File: config.mk
export PLATFORM = ihp-sg13g2
export DESIGN_NAME = phi2_bus_sequencer_flat
export DESIGN_NICKNAME = d
export VERILOG_FILES = /design/src/rtl/nova_bus_pkg.sv /design/src/rtl/phi2_bus_sequencer_if.sv /design/src/rtl/phi2_phase_counter.sv /design/src/rtl/phi2_bus_sequencer.sv /design/src/flat_wrapper.sv
export SDC_FILE = /design/constraint.sdc
export NUM_CORES = 1
export LEC_CHECK = 0
export BUFFER_PORTS_ARGS = -buffer_cell sg13g2_buf_1
export CORE_UTILIZATION = 50
export DETAILED_ROUTE_END_ITERATION = 8
export PLACE_DENSITY = 0.81
export SLEW_MARGIN = 0
export SYNTH_ARGS = -nofsm -noshare
export SYNTH_HDL_FRONTEND = slang
export SYNTH_SLANG_ARGS = --single-unit
File: constraint.sdc
create_clock -name fpgaClk -period 2.3 [get_ports fpgaClk]
set_clock_uncertainty 0.15 [all_clocks]
set_input_delay 0.23 -clock fpgaClk [delete_from_list [all_inputs] [get_ports fpgaClk]]
set_output_delay 0.23 -clock fpgaClk [all_outputs]
set_load 0.005 [all_outputs]
File: src/rtl/nova_bus_pkg.sv
// Shared definitions for the phi2 bus sequencer family.
//   - DEF_* constants : default bus-cycle geometry
//   - strobe_t        : registered one-cycle strobes produced per bus cycle
//   - clog2()         : counter width helper (never returns less than 1)
//   - params_ok()     : elaboration-time legality check of the cycle geometry
package nova_bus_pkg;

    localparam int DEF_PERIOD      = 10;
    localparam int DEF_HIGH_START  = 5;
    localparam int DEF_ADDR_SAMPLE = 2;
    localparam int DEF_MAX_STRETCH = 15;

    typedef struct packed {
        logic rise;
        logic fall;
        logic dvalid;
    } strobe_t;

    // Width needed to hold values 0..n-1; a 1-bit minimum keeps a
    // MAX_STRETCH of 0 from producing a zero-width counter.
    function automatic int clog2(input int n);
        int r;
        r = 1;
        for (int i = 1; i < 31; i++) begin
            if ((1 << i) < n) r = i + 1;
        end
        return r;
    endfunction

    function automatic bit params_ok(input int period,
                                     input int high_start,
                                     input int addr_sample,
                                     input int max_stretch,
                                     input int addr_w,
                                     input int data_w);
        return (period >= 4) && (period <= 64) &&
               (high_start >= 1) && (high_start <= period - 1) &&
               (addr_sample >= 0) && (addr_sample < high_start) &&
               (max_stretch >= 0) && (addr_w >= 1) && (data_w >= 1);
    endfunction

endpackage

File: src/rtl/phi2_bus_sequencer_if.sv
// CPU-side bus bundle of the phi2 bus sequencer.
//   master : drives a, d, stretchReq, haltReq; observes timing and captures
//   slave  : the sequencer itself
// Signal names follow the CPU pin naming used by the rest of the board.
interface phi2_bus_sequencer_if #(
    parameter int ADDR_W = 16,
    parameter int DATA_W = 8,
    parameter int CNT_W  = 4
);
    logic [ADDR_W-1:0] a;
    logic [DATA_W-1:0] d;
    logic              stretchReq;
    logic              haltReq;
    logic              phi2;
    logic              phi2Rise;
    logic              phi2Fall;
    logic [ADDR_W-1:0] addrQ;
    logic              addrValid;
    logic [DATA_W-1:0] dataQ;
    logic              dataValid;
    logic              halted;
    logic [CNT_W-1:0]  stretchCnt;

    modport master (
        output a, d, stretchReq, haltReq,
        input  phi2, phi2Rise, phi2Fall, addrQ, addrValid,
               dataQ, dataValid, halted, stretchCnt
    );

    modport slave (
        input  a, d, stretchReq, haltReq,
        output phi2, phi2Rise, phi2Fall, addrQ, addrValid,
               dataQ, dataValid, halted, stretchCnt
    );
endinterface

File: src/rtl/phi2_phase_counter.sv
// Bus-cycle phase counter.
//   clk_i, rst_ni   : clock, asynchronous active-low reset
//   stretch_req_i   : hold the last high state (honoured only in state PERIOD-1)
//   halt_req_i      : park in state 0 (honoured only in state 0)
//   state_o         : current state 0..PERIOD-1
//   state_nxt_o     : state that will be loaded on the next edge
//   advance_o       : final high cycle, counter wraps to 0 on this edge
//   halted_o        : sequencer is parked in state 0
//   stretch_cnt_o   : wait states used in the current bus cycle
module phi2_phase_counter
    import nova_bus_pkg::*;
#(
    parameter int  PERIOD      = DEF_PERIOD,
    parameter int  MAX_STRETCH = DEF_MAX_STRETCH,
    localparam int SW          = clog2(PERIOD),
    localparam int CW          = clog2(MAX_STRETCH + 1)
) (
    input  logic          clk_i,
    input  logic          rst_ni,
    input  logic          stretch_req_i,
    input  logic          halt_req_i,
    output logic [SW-1:0] state_o,
    output logic [SW-1:0] state_nxt_o,
    output logic          advance_o,
    output logic          halted_o,
    output logic [CW-1:0] stretch_cnt_o
);

    localparam logic [SW-1:0] LAST  = SW'(PERIOD - 1);
    localparam logic [CW-1:0] MAX_S = CW'(MAX_STRETCH);

    logic [SW-1:0] state_q, state_d;
    logic [CW-1:0] cnt_q, cnt_d;
    logic          halted_q, halted_d;
    logic          adv;

    always_comb begin
        state_d  = state_q + SW'(1);
        cnt_d    = cnt_q;
        halted_d = 1'b0;
        adv      = 1'b0;
        if (state_q == '0) begin
            cnt_d = '0;
            if (halt_req_i) begin
                state_d  = '0;
                halted_d = 1'b1;
            end
        end else if (state_q == LAST) begin
            // Wait states are bounded: once MAX_S is used the cycle
            // completes even if the request is still asserted.
            if (stretch_req_i && (cnt_q < MAX_S)) begin
                state_d = state_q;
                cnt_d   = cnt_q + CW'(1);
            end else begin
                state_d = '0;
                cnt_d   = '0;
                adv     = 1'b1;
            end
        end
    end

    always_ff @(posedge clk_i or negedge rst_ni) begin
        if (!rst_ni) begin
            state_q  <= '0;
            cnt_q    <= '0;
            halted_q <= 1'b0;
        end else begin
            state_q  <= state_d;
            cnt_q    <= cnt_d;
            halted_q <= halted_d;
        end
    end

    assign state_o       = state_q;
    assign state_nxt_o   = state_d;
    assign advance_o     = adv;
    assign halted_o      = halted_q;
    assign stretch_cnt_o = cnt_q;

endmodule

File: src/rtl/phi2_bus_sequencer.sv
// 6502-style bus-cycle sequencer.
//   fpgaClk : system clock
//   resetN  : asynchronous active-low reset
//   bus     : CPU-side bundle (slave modport)
//             in : a, d, stretchReq, haltReq
//             out: phi2, phi2Rise, phi2Fall, addrQ, addrValid, dataQ,
//                  dataValid, halted, stretchCnt
// Every output is a flop: phi2 and the strobes are loaded from the counter's
// next state so they line up exactly with the state they describe.
module phi2_bus_sequencer
    import nova_bus_pkg::*;
#(
    parameter int PERIOD      = DEF_PERIOD,
    parameter int HIGH_START  = DEF_HIGH_START,
    parameter int ADDR_SAMPLE = DEF_ADDR_SAMPLE,
    parameter int MAX_STRETCH = DEF_MAX_STRETCH,
    parameter int ADDR_W      = 16,
    parameter int DATA_W      = 8
) (
    input  logic                 fpgaClk,
    input  logic                 resetN,
    phi2_bus_sequencer_if.slave  bus
);

    localparam int SW = clog2(PERIOD);
    localparam int CW = clog2(MAX_STRETCH + 1);

    localparam logic [SW-1:0] HS = SW'(HIGH_START);
    localparam logic [SW-1:0] AS = SW'(ADDR_SAMPLE);

    if (!params_ok(PERIOD, HIGH_START, ADDR_SAMPLE, MAX_STRETCH, ADDR_W, DATA_W))
    begin : g_bad_params
        $error("phi2_bus_sequencer: illegal PERIOD/HIGH_START/ADDR_SAMPLE/MAX_STRETCH");
    end

    logic [SW-1:0] state, state_nxt;
    logic          adv;
    logic          halted;
    logic [CW-1:0] scnt;

    phi2_phase_counter #(
        .PERIOD      (PERIOD),
        .MAX_STRETCH (MAX_STRETCH)
    ) u_phase (
        .clk_i         (fpgaClk),
        .rst_ni        (resetN),
        .stretch_req_i (bus.stretchReq),
        .halt_req_i    (bus.haltReq),
        .state_o       (state),
        .state_nxt_o   (state_nxt),
        .advance_o     (adv),
        .halted_o      (halted),
        .stretch_cnt_o (scnt)
    );

    logic              phi2_q, phi2_d;
    strobe_t           stb_q, stb_d;
    logic [ADDR_W-1:0] addr_q, addr_d;
    logic              avalid_q, avalid_d;
    logic [DATA_W-1:0] data_q, data_d;

    always_comb begin
        phi2_d = (state_nxt >= HS);
        // Guarded so a stretched HIGH_START == PERIOD-1 pulses only once.
        stb_d.rise   = (state_nxt == HS) && (state != HS);
        stb_d.fall   = adv;
        stb_d.dvalid = adv;

        addr_d   = addr_q;
        avalid_d = avalid_q;
        // Only capture when leaving the sample state, so a halted state 0
        // (ADDR_SAMPLE == 0) does not keep reloading the address.
        if ((state == AS) && (state_nxt != state)) begin
            addr_d   = bus.a;
            avalid_d = 1'b1;
        end
        if (state_nxt == '0) avalid_d = 1'b0;

        data_d = adv ? bus.d : data_q;
    end

    always_ff @(posedge fpgaClk or negedge resetN) begin
        if (!resetN) begin
            phi2_q   <= 1'b0;
            stb_q    <= '0;
            addr_q   <= '0;
            avalid_q <= 1'b0;
            data_q   <= '0;
        end else begin
            phi2_q   <= phi2_d;
            stb_q    <= stb_d;
            addr_q   <= addr_d;
            avalid_q <= avalid_d;
            data_q   <= data_d;
        end
    end

    assign bus.phi2       = phi2_q;
    assign bus.phi2Rise   = stb_q.rise;
    assign bus.phi2Fall   = stb_q.fall;
    assign bus.addrQ      = addr_q;
    assign bus.addrValid  = avalid_q;
    assign bus.dataQ      = data_q;
    assign bus.dataValid  = stb_q.dvalid;
    assign bus.halted     = halted;
    assign bus.stretchCnt = scnt;

endmodule
File: src/flat_wrapper.sv
// flat-port wrapper written by rule: the top's interface ports become plain ports
module phi2_bus_sequencer_flat import nova_bus_pkg::*;
#(
    parameter int PERIOD      = DEF_PERIOD,
    parameter int HIGH_START  = DEF_HIGH_START,
    parameter int ADDR_SAMPLE = DEF_ADDR_SAMPLE,
    parameter int MAX_STRETCH = DEF_MAX_STRETCH,
    parameter int ADDR_W      = 16,
    parameter int DATA_W      = 8
)
  (fpgaClk, resetN, bus_a, bus_d, bus_stretchReq, bus_haltReq, bus_phi2, bus_phi2Rise, bus_phi2Fall, bus_addrQ, bus_addrValid, bus_dataQ, bus_dataValid, bus_halted, bus_stretchCnt);
  phi2_bus_sequencer_if #(.ADDR_W(ADDR_W), .DATA_W(DATA_W)) bus_i ();
  input  logic fpgaClk;
  input  logic resetN;
  input wire logic [$bits(bus_i.a)-1:0] bus_a;
  input wire logic [$bits(bus_i.d)-1:0] bus_d;
  input wire logic [$bits(bus_i.stretchReq)-1:0] bus_stretchReq;
  input wire logic [$bits(bus_i.haltReq)-1:0] bus_haltReq;
  output wire logic [$bits(bus_i.phi2)-1:0] bus_phi2;
  output wire logic [$bits(bus_i.phi2Rise)-1:0] bus_phi2Rise;
  output wire logic [$bits(bus_i.phi2Fall)-1:0] bus_phi2Fall;
  output wire logic [$bits(bus_i.addrQ)-1:0] bus_addrQ;
  output wire logic [$bits(bus_i.addrValid)-1:0] bus_addrValid;
  output wire logic [$bits(bus_i.dataQ)-1:0] bus_dataQ;
  output wire logic [$bits(bus_i.dataValid)-1:0] bus_dataValid;
  output wire logic [$bits(bus_i.halted)-1:0] bus_halted;
  output wire logic [$bits(bus_i.stretchCnt)-1:0] bus_stretchCnt;
  assign bus_i.a = bus_a;
  assign bus_i.d = bus_d;
  assign bus_i.stretchReq = bus_stretchReq;
  assign bus_i.haltReq = bus_haltReq;
  assign bus_phi2 = bus_i.phi2;
  assign bus_phi2Rise = bus_i.phi2Rise;
  assign bus_phi2Fall = bus_i.phi2Fall;
  assign bus_addrQ = bus_i.addrQ;
  assign bus_addrValid = bus_i.addrValid;
  assign bus_dataQ = bus_i.dataQ;
  assign bus_dataValid = bus_i.dataValid;
  assign bus_halted = bus_i.halted;
  assign bus_stretchCnt = bus_i.stretchCnt;
  phi2_bus_sequencer #(.PERIOD(PERIOD), .HIGH_START(HIGH_START), .ADDR_SAMPLE(ADDR_SAMPLE), .MAX_STRETCH(MAX_STRETCH), .ADDR_W(ADDR_W), .DATA_W(DATA_W)) u_core (.fpgaClk(fpgaClk), .resetN(resetN), .bus(bus_i));
endmodule
==> results.py, run 1 <==
metrics = {
    "synthesis": {
        "ys_seq_area_share_pct": 62.8,
        "syn_nets": 158,
        "syn_inst": 130,
        "ys_ff_latch": 37,
        "synth_area_sq_um": 2880,
        "avgSynthCellArea_sq_um": 22.2,
        "ys_warn_count": 1,
        "ys_types": 25,
    },
    "clocking": {
        "insertion_delay_ps": 220,
        "h-tree-depth": 3,
        "cts_hold_buf": 0,
        "cts_setup_buffers": 0,
        "cts_resized": 0,
        "cts_root_buffer": "buf_4",
        "cts.sinks": 37,
        "cts_buffers": 9,
        "cts.clk_slew.worst_paths_ps": 40,
        "clockBufferDepth": 2,
        "tritoncts": "done",
    },
    "worst_setup_path": {
        "cp-startpoint": "u_core.u_phase.stretch_cnt_o[2]",
        "critPathLaunchType": "register",
        "r2r_cells": 5,
        "cp.arrival_ps": 1390,
        "crit_path_end": "u_core.bus.dataQ[2]",
        "rrSetupSlack_ps": 860,
        "critical_path_peak_fanout": 8,
        "rr_endpoint": "u_core.bus.dataQ[2]",
        "crit_path_end_kind": "register",
        "reg2reg_from": "u_core.u_phase.stretch_cnt_o[2]",
        "crit_type": "reg -> reg",
        "worst_ep_required_time_ps": 2250,
    },
    "timing": {
        "drv_fanout": 0,
        "period_needed_ps": 1440,
        "slew_headroom_pct": 91.2,
        "slew_violations": 0,
        "fin_ws_ps": 860,
        "fmax_mhz": 694,
        "rsz0062_at_grt": "no",
        "hold_viol": 0,
        "setup_viol": 0,
        "worst_pin_slew_ps": 221,
        "fin_crit_sh_pct": 62.6,
        "tns_ps": 0,
    },
    "cells_and_area": {
        "drive_gt1_share_pct": 5.24,
        "nFillCells": 270,
        "finish.net_count": 237,
        "multiInputGateArea_sq_um": 949,
        "regArea_sq_um": 1810,
        "syn_to_final_growth_pct": 21.3,
        "n_antenna_cell": 0,
    },
    "detailed_routing": {
        "vias": 1233,
        "via_per_inst": 5.87,
        "drc": 0,
        "drtIter0Drc": 123,
        "wl_per_cell_microns": 26.2,
        "drt_wl_total_microns": 5500,
        "ant_nets": 0,
        "drtPass1Iterations": 4,
    },
    "power_and_ir_drop": {
        "power_switching_mw": 0.546,
        "ir_drop_mv": 3.47,
        "power.share.clock_pct": 12.7,
        "p_per_area_nw_per_um2": 652,
        "p_int_mw": 1.74,
        "power.leakage_nw": 139,
        "p_comb_share_pct": 26.7,
        "p_sw_share_pct": 23.9,
        "seq_power_share_pct": 60.6,
    },
    "global_route": {
        "grt_pass1_wl_microns": 8470,
        "grt_busiest_layer": "Metal2",
        "globalRouteTotalUtil_pct": 6.37,
        "grt_pass1_vias": 1244,
        "grt_use_metal3_pct": 9.07,
        "grtUsagemetal4_pct": 0.314,
        "antenna_found_initial": 0,
        "grt_overflow_total": 0,
        "metal2_usage_pct": 17.2,
        "grt_max_degree": 9,
    },
    "hold_path": {
        "holdCritPathClass": "in -> reg",
        "min_from": "bus_d[0]",
    },
    "floorplanning": {
        "fp.dieW_microns": 111,
        "dieArea_sq_um": 12300,
        "core_sq_um": 5410,
        "rows": 19,
        "fp.dieH_microns": 111,
        "taps": 0,
        "pin_count": 62,
        "start_util_pct": 53.3,
    },
    "placed_design": {
        "place.gp.congestion": 0.504,
        "post-place-ws_ps": 871,
        "io_buffer_count": 61,
        "dpl.hpwl_microns": 4450,
    },
    "job": {
        "maxCapViolations": 0,
    },
    "outcome": {
        "status": "finished clean",
    },
}
## critical path, stage by stage (launching register included)
cell	delay, ps
dfrbpq_1	250
nand4_1	220
a21oi_2	120
and3_1	150
buf_1	210
mux2_1	220
## power by group through the flow
stage	Clock [mW]	Combinational, mW	Sequential, mW
global placement	0	0.594	1.38
global route	0.324	0.685	1.40
floorplan	0	0.354	1.40
CTS	0.298	0.622	1.38
detailed placement	0	0.615	1.40
finish	0.291	0.609	1.38
## layer usage
layer   vias to the layer above  wire [microns]
Metal2                      563            2960
Metal4                        0             139
Metal3                       24            2400
Metal5                        -               0
Metal1                      646               -
## state kept, by name (all words and copies together) (netlist names)
signal	count
u_core.u_phase.stretch_cnt_o	4
u_core.bus.addrValid	1
u_core.bus.phi2Fall	1
u_core.bus.phi2Rise	1
u_core.u_phase.halted_o	1
u_core.u_phase.state_o	4
u_core.bus.dataQ	8
u_core.bus.phi2	1
u_core.bus.addrQ	16
## cell families (layout without fill, tap and decap cells)
kind of cell    count (synthesis)  count (layout)  synth area share [%]
simple gates                   33              33                  10.4
compound gates                 20              20                  6.92
flops                          37              37                  62.8
buf+inv                        15              95                  4.28
xor+xnor                        1               1                 0.503
mux                            24              24                  15.1
## how the worst min path moves through the flow
| stage | endpoint | slack, ps | cells after the start |
|---|---|---|---|
| after floorplan | u_core.bus.addrValid | 140 | 2 |
| after global placement | u_core.bus.addrValid | 150 | 2 |
| after detailed placement | u_core.bus.addrValid | 160 | 2 |
| after CTS | u_core.u_phase.halted_o | 40 | 3 |
| after global routing | u_core.bus.addrQ[15] | 40 | 2 |
| final | u_core.bus.dataQ[0] | 50 | 2 |
## stage by stage
| stage | util, % | instance area, sq um | hold slack [ps] | cells | total power [mW] |
|---|---|---|---|---|---|
| after global routing | 64.6 | 3500 | 36.6 | 210 | 2.41 |
| after detailed placement | 61.9 | 3350 | 156 | 198 | 2.01 |
| after CTS | 64.6 | 3500 | 40.1 | 210 | 2.30 |
| after floorplan | - | 2880 | 135 | 130 | 1.75 |
| final | 64.6 | 3500 | 50.4 | 210 | 2.28 |
| after global placement | 61.9 | 3350 | 149 | 198 | 1.98 |
## cell type report
type	count	area share [%]
Sequential cell	37	51.8
Multi-Input combinational cell	78	27.1
Timing Repair Buffer	75	15.6
Clock buffer	9	3.73
Inverter	8	1.24
Clock inverter	3	0.467
## cells in the mapped netlist (all sizes together)
cell type  count  area [sq um]
nor3           2          18.1
a21o           1          12.7
and2           5          45.4
nand3          5          45.4
dfrbpq        37          1810
and3           2          25.4
a22oi          2          21.7
or2            1          9.07
nor2           7          50.8
nand2b         1          9.07
inv            8          43.5
a21oi          5          50.8
nand2          3          21.8
mux2          24           435
nor2b          1          9.07
a221oi         1          14.5
buf            7          79.8
o21ai         11          99.8
nand4          2          21.8
xnor2          1          14.5
nor4           4          43.5
## cells in the final DEF, fill, tap and decap left out, drive strengths merged
master | netlist | routed
nand2 | 3 | 3
a221oi | 1 | 1
buf | 7 | 84
xnor2 | 1 | 1
nand2b | 1 | 1
and3 | 2 | 2
a22oi | 2 | 2
nand3 | 5 | 5
and2 | 5 | 5
dfrbpq | 37 | 37
mux2 | 24 | 24
or2 | 1 | 1
a21o | 1 | 1
o21ai | 11 | 11
nor2b | 1 | 1
a21oi | 5 | 5
nor4 | 4 | 4
nor3 | 2 | 2
nand4 | 2 | 2
inv | 8 | 11
nor2 | 7 | 7
Power figures use the tool's default switching activity.
==> inputs of run 2 (changes only) <==
Settings changed: ABC_AREA set to 1, CORE_UTILIZATION 50 to 44, PLACE_DENSITY 0.81 to 0.76.
Clock period 2.3 ns to 1.3 ns, I/O delays scaled along.
==> results.py, run 2 <==
metrics = {
    "outcome": {
        "status": "finished clean",
    },
    "power_and_ir_drop": {
        "power.leakage_nw": 163,
        "p_sw_share_pct": 23.2,
        "power.share.clock_pct": 12.9,
        "ir_drop_mv": 14.5,
        "p_int_mw": 3.12,
        "power_switching_mw": 0.941,
        "seq_power_share_pct": 60.9,
        "p_per_area_nw_per_um2": 1070,
        "p_comb_share_pct": 26.1,
    },
    "detailed_routing": {
        "wl_per_cell_microns": 26.0,
        "wl_metal2_microns": 3320,
        "via_per_inst": 5.28,
        "drt_wl_total_microns": 5750,
        "drtIter0Drc": 84,
        "drc": 0,
        "wl_metal3_microns": 2390,
        "wl_metal4_microns": 43,
        "drtPass1Iterations": 4,
        "vias": 1167,
        "ant_nets": 0,
    },
    "hold_path": {
        "min_path_cells": 3,
        "min_from": "bus_stretchReq",
        "holdCritPathClass": "in -> reg",
        "worstHoldEndpoint": "u_core.u_phase.stretch_cnt_o[1]",
    },
    "clocking": {
        "insertion_delay_ps": 220,
        "cts.clk_slew.worst_paths_ps": 40,
        "clockBufferDepth": 2,
        "h-tree-depth": 3,
        "cts.sinks": 37,
        "cts_root_buffer": "buf_4",
        "cts_buffers": 9,
        "tritoncts": "done",
    },
    "worst_setup_path": {
        "crit_type": "reg -> reg",
        "cp.arrival_ps": 1160,
        "r2r_cells": 5,
        "critPathLaunchType": "register",
        "rr_endpoint": "u_core.bus.dataQ[4]",
        "cpPeakStageDelay_ps": 250,
        "critical_path_peak_fanout": 8,
        "worstPathCellList": "nand2_2 > nor2_2 > nor2b_2 > buf_4 > mux2_1",
        "worst_ep_required_time_ps": 1250,
        "crit_slowest_cell": "dfrbpq_1",
        "reg2reg_from": "u_core.u_phase.state_o[0]",
        "crit_path_end_kind": "register",
        "rrSetupSlack_ps": 90,
    },
    "floorplanning": {
        "taps": 0,
        "pin_count": 62,
        "fp.dieW_microns": 114,
        "fp.dieH_microns": 114,
        "dieArea_sq_um": 13100,
        "core_sq_um": 5950,
        "rows": 20,
        "start_util_pct": 46.6,
    },
    "placed_design": {
        "dpl.hpwl_microns": 4200,
        "place.gp.congestion": 0.488,
        "io_buffer_count": 61,
        "placed_area_sq_um": 3240,
    },
    "synthesis": {
        "ys_types": 23,
        "syn_inst": 116,
        "ys_ff_latch": 37,
        "yosysMostFrequentCell": "dfrbpq_1",
        "avgSynthCellArea_sq_um": 23.9,
        "synth_common_cells": "dfrbpq_1, mux2_1, nand2_1",
        "synth.top_cell.area_share_pct": 65.4,
        "ys_seq_area_share_pct": 65.4,
        "synth_area_sq_um": 2770,
        "synth_area_leader_cell": "dfrbpq_1",
        "synth_top_flop_cell": "dfrbpq_1",
        "synthTopCellsByArea": "dfrbpq_1, mux2_1, nand2_1",
        "syn_nets": 144,
        "ys_warn_count": 1,
    },
    "timing": {
        "setup_viol": 0,
        "slew_violations": 0,
        "slew_headroom_pct": 90.9,
        "worst_pin_slew_ps": 228,
        "period_needed_ps": 1210,
        "hold_viol": 0,
        "fmax_mhz": 829,
        "drv_fanout": 0,
        "fin_crit_sh_pct": 92.8,
        "rsz0062_at_grt": "no",
        "tns_ps": 0,
    },
    "cells_and_area": {
        "layout_common_cells": "buf_1, dfrbpq_1, dlygate4sd3_1",
        "final_area_sq_um": 3810,
        "final_common_cell": "buf_1",
        "nFillCells": 285,
        "finish.net_count": 248,
        "n_antenna_cell": 0,
        "drive_gt1_share_pct": 12.7,
        "largest_reg_flops": 16,
        "syn_to_final_growth_pct": 37.6,
    },
    "global_route": {
        "antenna_found_initial": 0,
        "grt_pass1_vias": 1310,
        "globalRouteTotalUtil_pct": 6.58,
        "grt_pass1_wl_microns": 9040,
        "grt_overflow_total": 0,
        "grt_max_degree": 9,
    },
    "job": {
        "maxCapViolations": 0,
    },
}
run 2: changes by cell type after synthesis, sizes merged, moves of 3 or more:
cell and change:
nor3 +4, and2 -5, buf -3, nor2 +4, o21ai -11, nor4 -3, nand3 -4, a21oi -3
nand2 +8, nor2b +3
run 2: routing by layer:
metal	up-vias	global-route usage, %	share of wire [%]
Metal1	624	-	-
Metal2	532	18.2	58
Metal3	11	9.20	41
Metal4	0	0	0.75
Metal5	-	0	0
run 2: through the flow:
step                setup WS, ps  utilization (%)  total power, mW  std cells  hold slack (ps)
floorplan                    267                -             3.07        116             75.4
global placement             149             54.4             3.45        183              145
detailed placement          88.2             54.4             3.50        183              152
CTS                         66.9             64.0             4.08        221             3.92
global route                22.3             64.1             4.29        221             24.2
finish                      93.2             64.1             4.06        221             13.7
run 2: what timing repair did:
action,CTS,global route
setup buffers,0,0
gates resized for setup,0,1
hold buffers,26,0
setup endpoints to repair,0,1
endpoints found under the hold margin,27,0
run 2: logic make-up (layout without fill, tap and decap cells):
logic type	count (synthesis)	in the layout	share of synthesized area (%)
buf+inv	14	119	4.45
simple gates	36	36	12.2
compound gates	3	3	1.11
flops	37	37	65.4
xor+xnor	2	2	1.05
mux	24	24	15.7
run 2: how the worst max path moves through the flow:
stage          slack (ps)                  end                      start
2_1_floorplan         270  u_core.bus.dataQ[0]  u_core.u_phase.state_o[0]
3_3_place_gp          150  u_core.bus.dataQ[1]  u_core.u_phase.state_o[0]
3_5_place_dp           90  u_core.bus.dataQ[0]  u_core.u_phase.state_o[2]
4_1_cts                70  u_core.bus.dataQ[4]  u_core.u_phase.state_o[2]
5_1_grt                20  u_core.bus.dataQ[4]  u_core.u_phase.state_o[0]
6_report               90  u_core.bus.dataQ[4]  u_core.u_phase.state_o[0]
run 2: area by class of cell:
type	instances	area, sq um	share of cell area [%]
multi-input combinational	65	835	21.9
clock inverter	3	16.3	0.428
sequential	37	1810	47.5
timing repair buffer	97	954	25.0
clock buffer	9	131	3.43
inverter	10	63.5	1.67
run 2: power by group through the flow:
stage               logic, mW  clock network, mW  registers (mW)
floorplan               0.612                  0            2.46
global placement        0.996                  0            2.46
detailed placement       1.01                  0            2.49
CTS                      1.08              0.528            2.47
global route             1.18              0.588            2.52
finish                   1.06              0.525            2.47
run 2: worst max-delay path: cells and delay by family, from the launching register on:
family                 cells  cell delay [ps]
buffers and inverters      1              150
flip-flops                 1              250
multiplexers               1              170
AND/OR/NAND/NOR            3              360
==> inputs of run 3 (changes only) <==
Settings changed: CORE_UTILIZATION 44 to 40, MAX_ROUTING_LAYER set to Metal4, PLACE_DENSITY 0.76 to 0.7, SLEW_MARGIN 0 to 30.
==> results.py, run 3 (synthesis gave the netlist of run 2 again) <==
metrics = {
    "outcome": {
        "status": "finished clean",
    },
    "cells_and_area": {
        "drive_gt1_share_pct": 12.3,
        "syn_to_final_growth_pct": 37.1,
        "final_area_sq_um": 3800,
        "final_cells": 220,
        "largest_reg_flops": 16,
        "layout_common_cells": "buf_1, dfrbpq_1, dlygate4sd3_1",
        "final_util_pct": 58.0,
        "finish.net_count": 247,
        "final_common_cell": "buf_1",
        "n_antenna_cell": 0,
    },
    "clocking": {
        "tritoncts": "done",
        "cts.clk_slew.worst_paths_ps": 40,
        "cts.sinks": 37,
        "cts_root_buffer": "buf_4",
        "clockBufferDepth": 2,
        "insertion_delay_ps": 220,
        "h-tree-depth": 3,
        "cts_buffers": 9,
    },
    "worst_setup_path": {
        "crit_type": "reg -> reg",
        "r2r_cells": 5,
        "worst_ep_required_time_ps": 1250,
        "rr_endpoint": "u_core.bus.dataQ[2]",
        "crit_path_end_kind": "register",
        "critical_path_peak_fanout": 8,
        "rrSetupSlack_ps": 90,
        "reg2reg_from": "u_core.u_phase.state_o[0]",
        "critPathLaunchType": "register",
        "cp.arrival_ps": 1160,
    },
    "hold_path": {
        "min_from": "bus_stretchReq",
        "min_path_cells": 3,
        "holdCritPathClass": "in -> reg",
        "worstHoldEndpoint": "u_core.u_phase.stretch_cnt_o[1]",
    },
    "detailed_routing": {
        "vias": 1146,
        "drtIter0Drc": 73,
        "drtPass1Iterations": 4,
        "wl_per_cell_microns": 25.7,
        "via_per_inst": 5.21,
        "drc": 0,
        "ant_nets": 0,
        "drt_wl_total_microns": 5660,
    },
    "power_and_ir_drop": {
        "power.leakage_nw": 200,
        "p_int_mw": 3.12,
        "power.share.clock_pct": 12.7,
        "p_per_area_nw_per_um2": 1060,
        "p_comb_share_pct": 26.3,
        "ir_drop_mv": 6.60,
        "power_switching_mw": 0.924,
        "seq_power_share_pct": 61.0,
        "p_sw_share_pct": 22.9,
    },
    "timing": {
        "period_needed_ps": 1210,
        "fin_ws_ps": 91.1,
        "worst_pin_slew_ps": 222,
        "drv_fanout": 0,
        "fmax_mhz": 827,
        "slew_headroom_pct": 91.2,
        "hold_viol": 0,
        "slew_violations": 0,
        "setup_viol": 0,
        "tns_ps": 0,
        "fin_crit_sh_pct": 93.0,
        "rsz0062_at_grt": "no",
    },
    "floorplanning": {
        "core_sq_um": 6550,
        "fp.dieW_microns": 118,
        "taps": 0,
        "dieArea_sq_um": 14000,
        "rows": 21,
        "fp.dieH_microns": 118,
        "pin_count": 62,
        "start_util_pct": 42.3,
    },
    "global_route": {
        "grt_pass1_wl_microns": 8850,
        "grt_pass1_vias": 1276,
        "grt_max_degree": 9,
        "globalRouteTotalUtil_pct": 8.13,
        "grt_overflow_total": 0,
        "antenna_found_initial": 0,
    },
    "placed_design": {
        "io_buffer_count": 61,
        "place_inst": 183,
        "dpl.hpwl_microns": 4360,
        "post-place-ws_ps": 72.2,
        "place.gp.congestion": 0.630,
        "placed_area_sq_um": 3240,
    },
    "job": {
        "maxCapViolations": 0,
    },
}
## run 3: cell count changes in the layout (fill, tap and decap cells not counted)
cell	previous run	this run
dlygate4sd3_1	26	25
buf_2	4	2
buf_1	66	67
buf_4	10	11
## run 3: worst max path at each step
| stage | cells past startpoint | slack, ps | start | to |
|---|---|---|---|---|
| floorplan | 5 | 270 | u_core.u_phase.state_o[0] | u_core.bus.dataQ[0] |
| global placement | 5 | 150 | u_core.u_phase.state_o[0] | u_core.bus.dataQ[6] |
| detailed placement | 5 | 70 | u_core.u_phase.state_o[0] | u_core.bus.dataQ[2] |
| CTS | 5 | 70 | u_core.u_phase.state_o[0] | u_core.bus.dataQ[2] |
| global route | 5 | 30 | u_core.u_phase.state_o[0] | u_core.bus.dataQ[7] |
| finish | 5 | 90 | u_core.u_phase.state_o[0] | u_core.bus.dataQ[2] |
## run 3: critical path: stages, from the launching register on
cell,delay [ps]
dfrbpq_1,250
nand2_2,80
nor2_2,110
nor2b_2,180
buf_4,160
mux2_1,160
## run 3: per-layer routing
layer | wire length [microns] | GRT usage [%] | vias up
Metal1 | - | - | 621
Metal2 | 2990 | 14.7 | 513
Metal3 | 2650 | 9.32 | 12
Metal4 | 30 | 0 | 0
Metal5 | 0 | - | -
## run 3: power by group through the flow
stage	Combinational, mW	Sequential (mW)	Clock [mW]
4_1_cts	1.07	2.47	0.524
6_report	1.06	2.47	0.512
5_1_grt	1.17	2.51	0.575
3_5_place_dp	1.02	2.49	0
2_1_floorplan	0.612	2.46	0
3_3_place_gp	1.00	2.46	0
## run 3: through the flow
stage,hold slack [ps],power (mW)
finish,16.2,4.04
floorplan,75.4,3.07
global placement,150,3.46
CTS,2.93,4.07
detailed placement,153,3.51
global route,23.0,4.26
## run 3: layout make-up
class                      count  area (sq um)
timing repair buffer          96           942
sequential                    37          1810
inverter                      10          63.5
multi-input combinational     65           835
clock buffer                   9           131
fill                         338          2750
clock inverter                 3          16.3
## run 3: what timing repair did
item	in CTS	in global routing
endpoints found under the setup margin	0	4
resized for setup	0	1
hold endpoints to repair	25	0
setup buffers	0	0
hold buffers	25	0
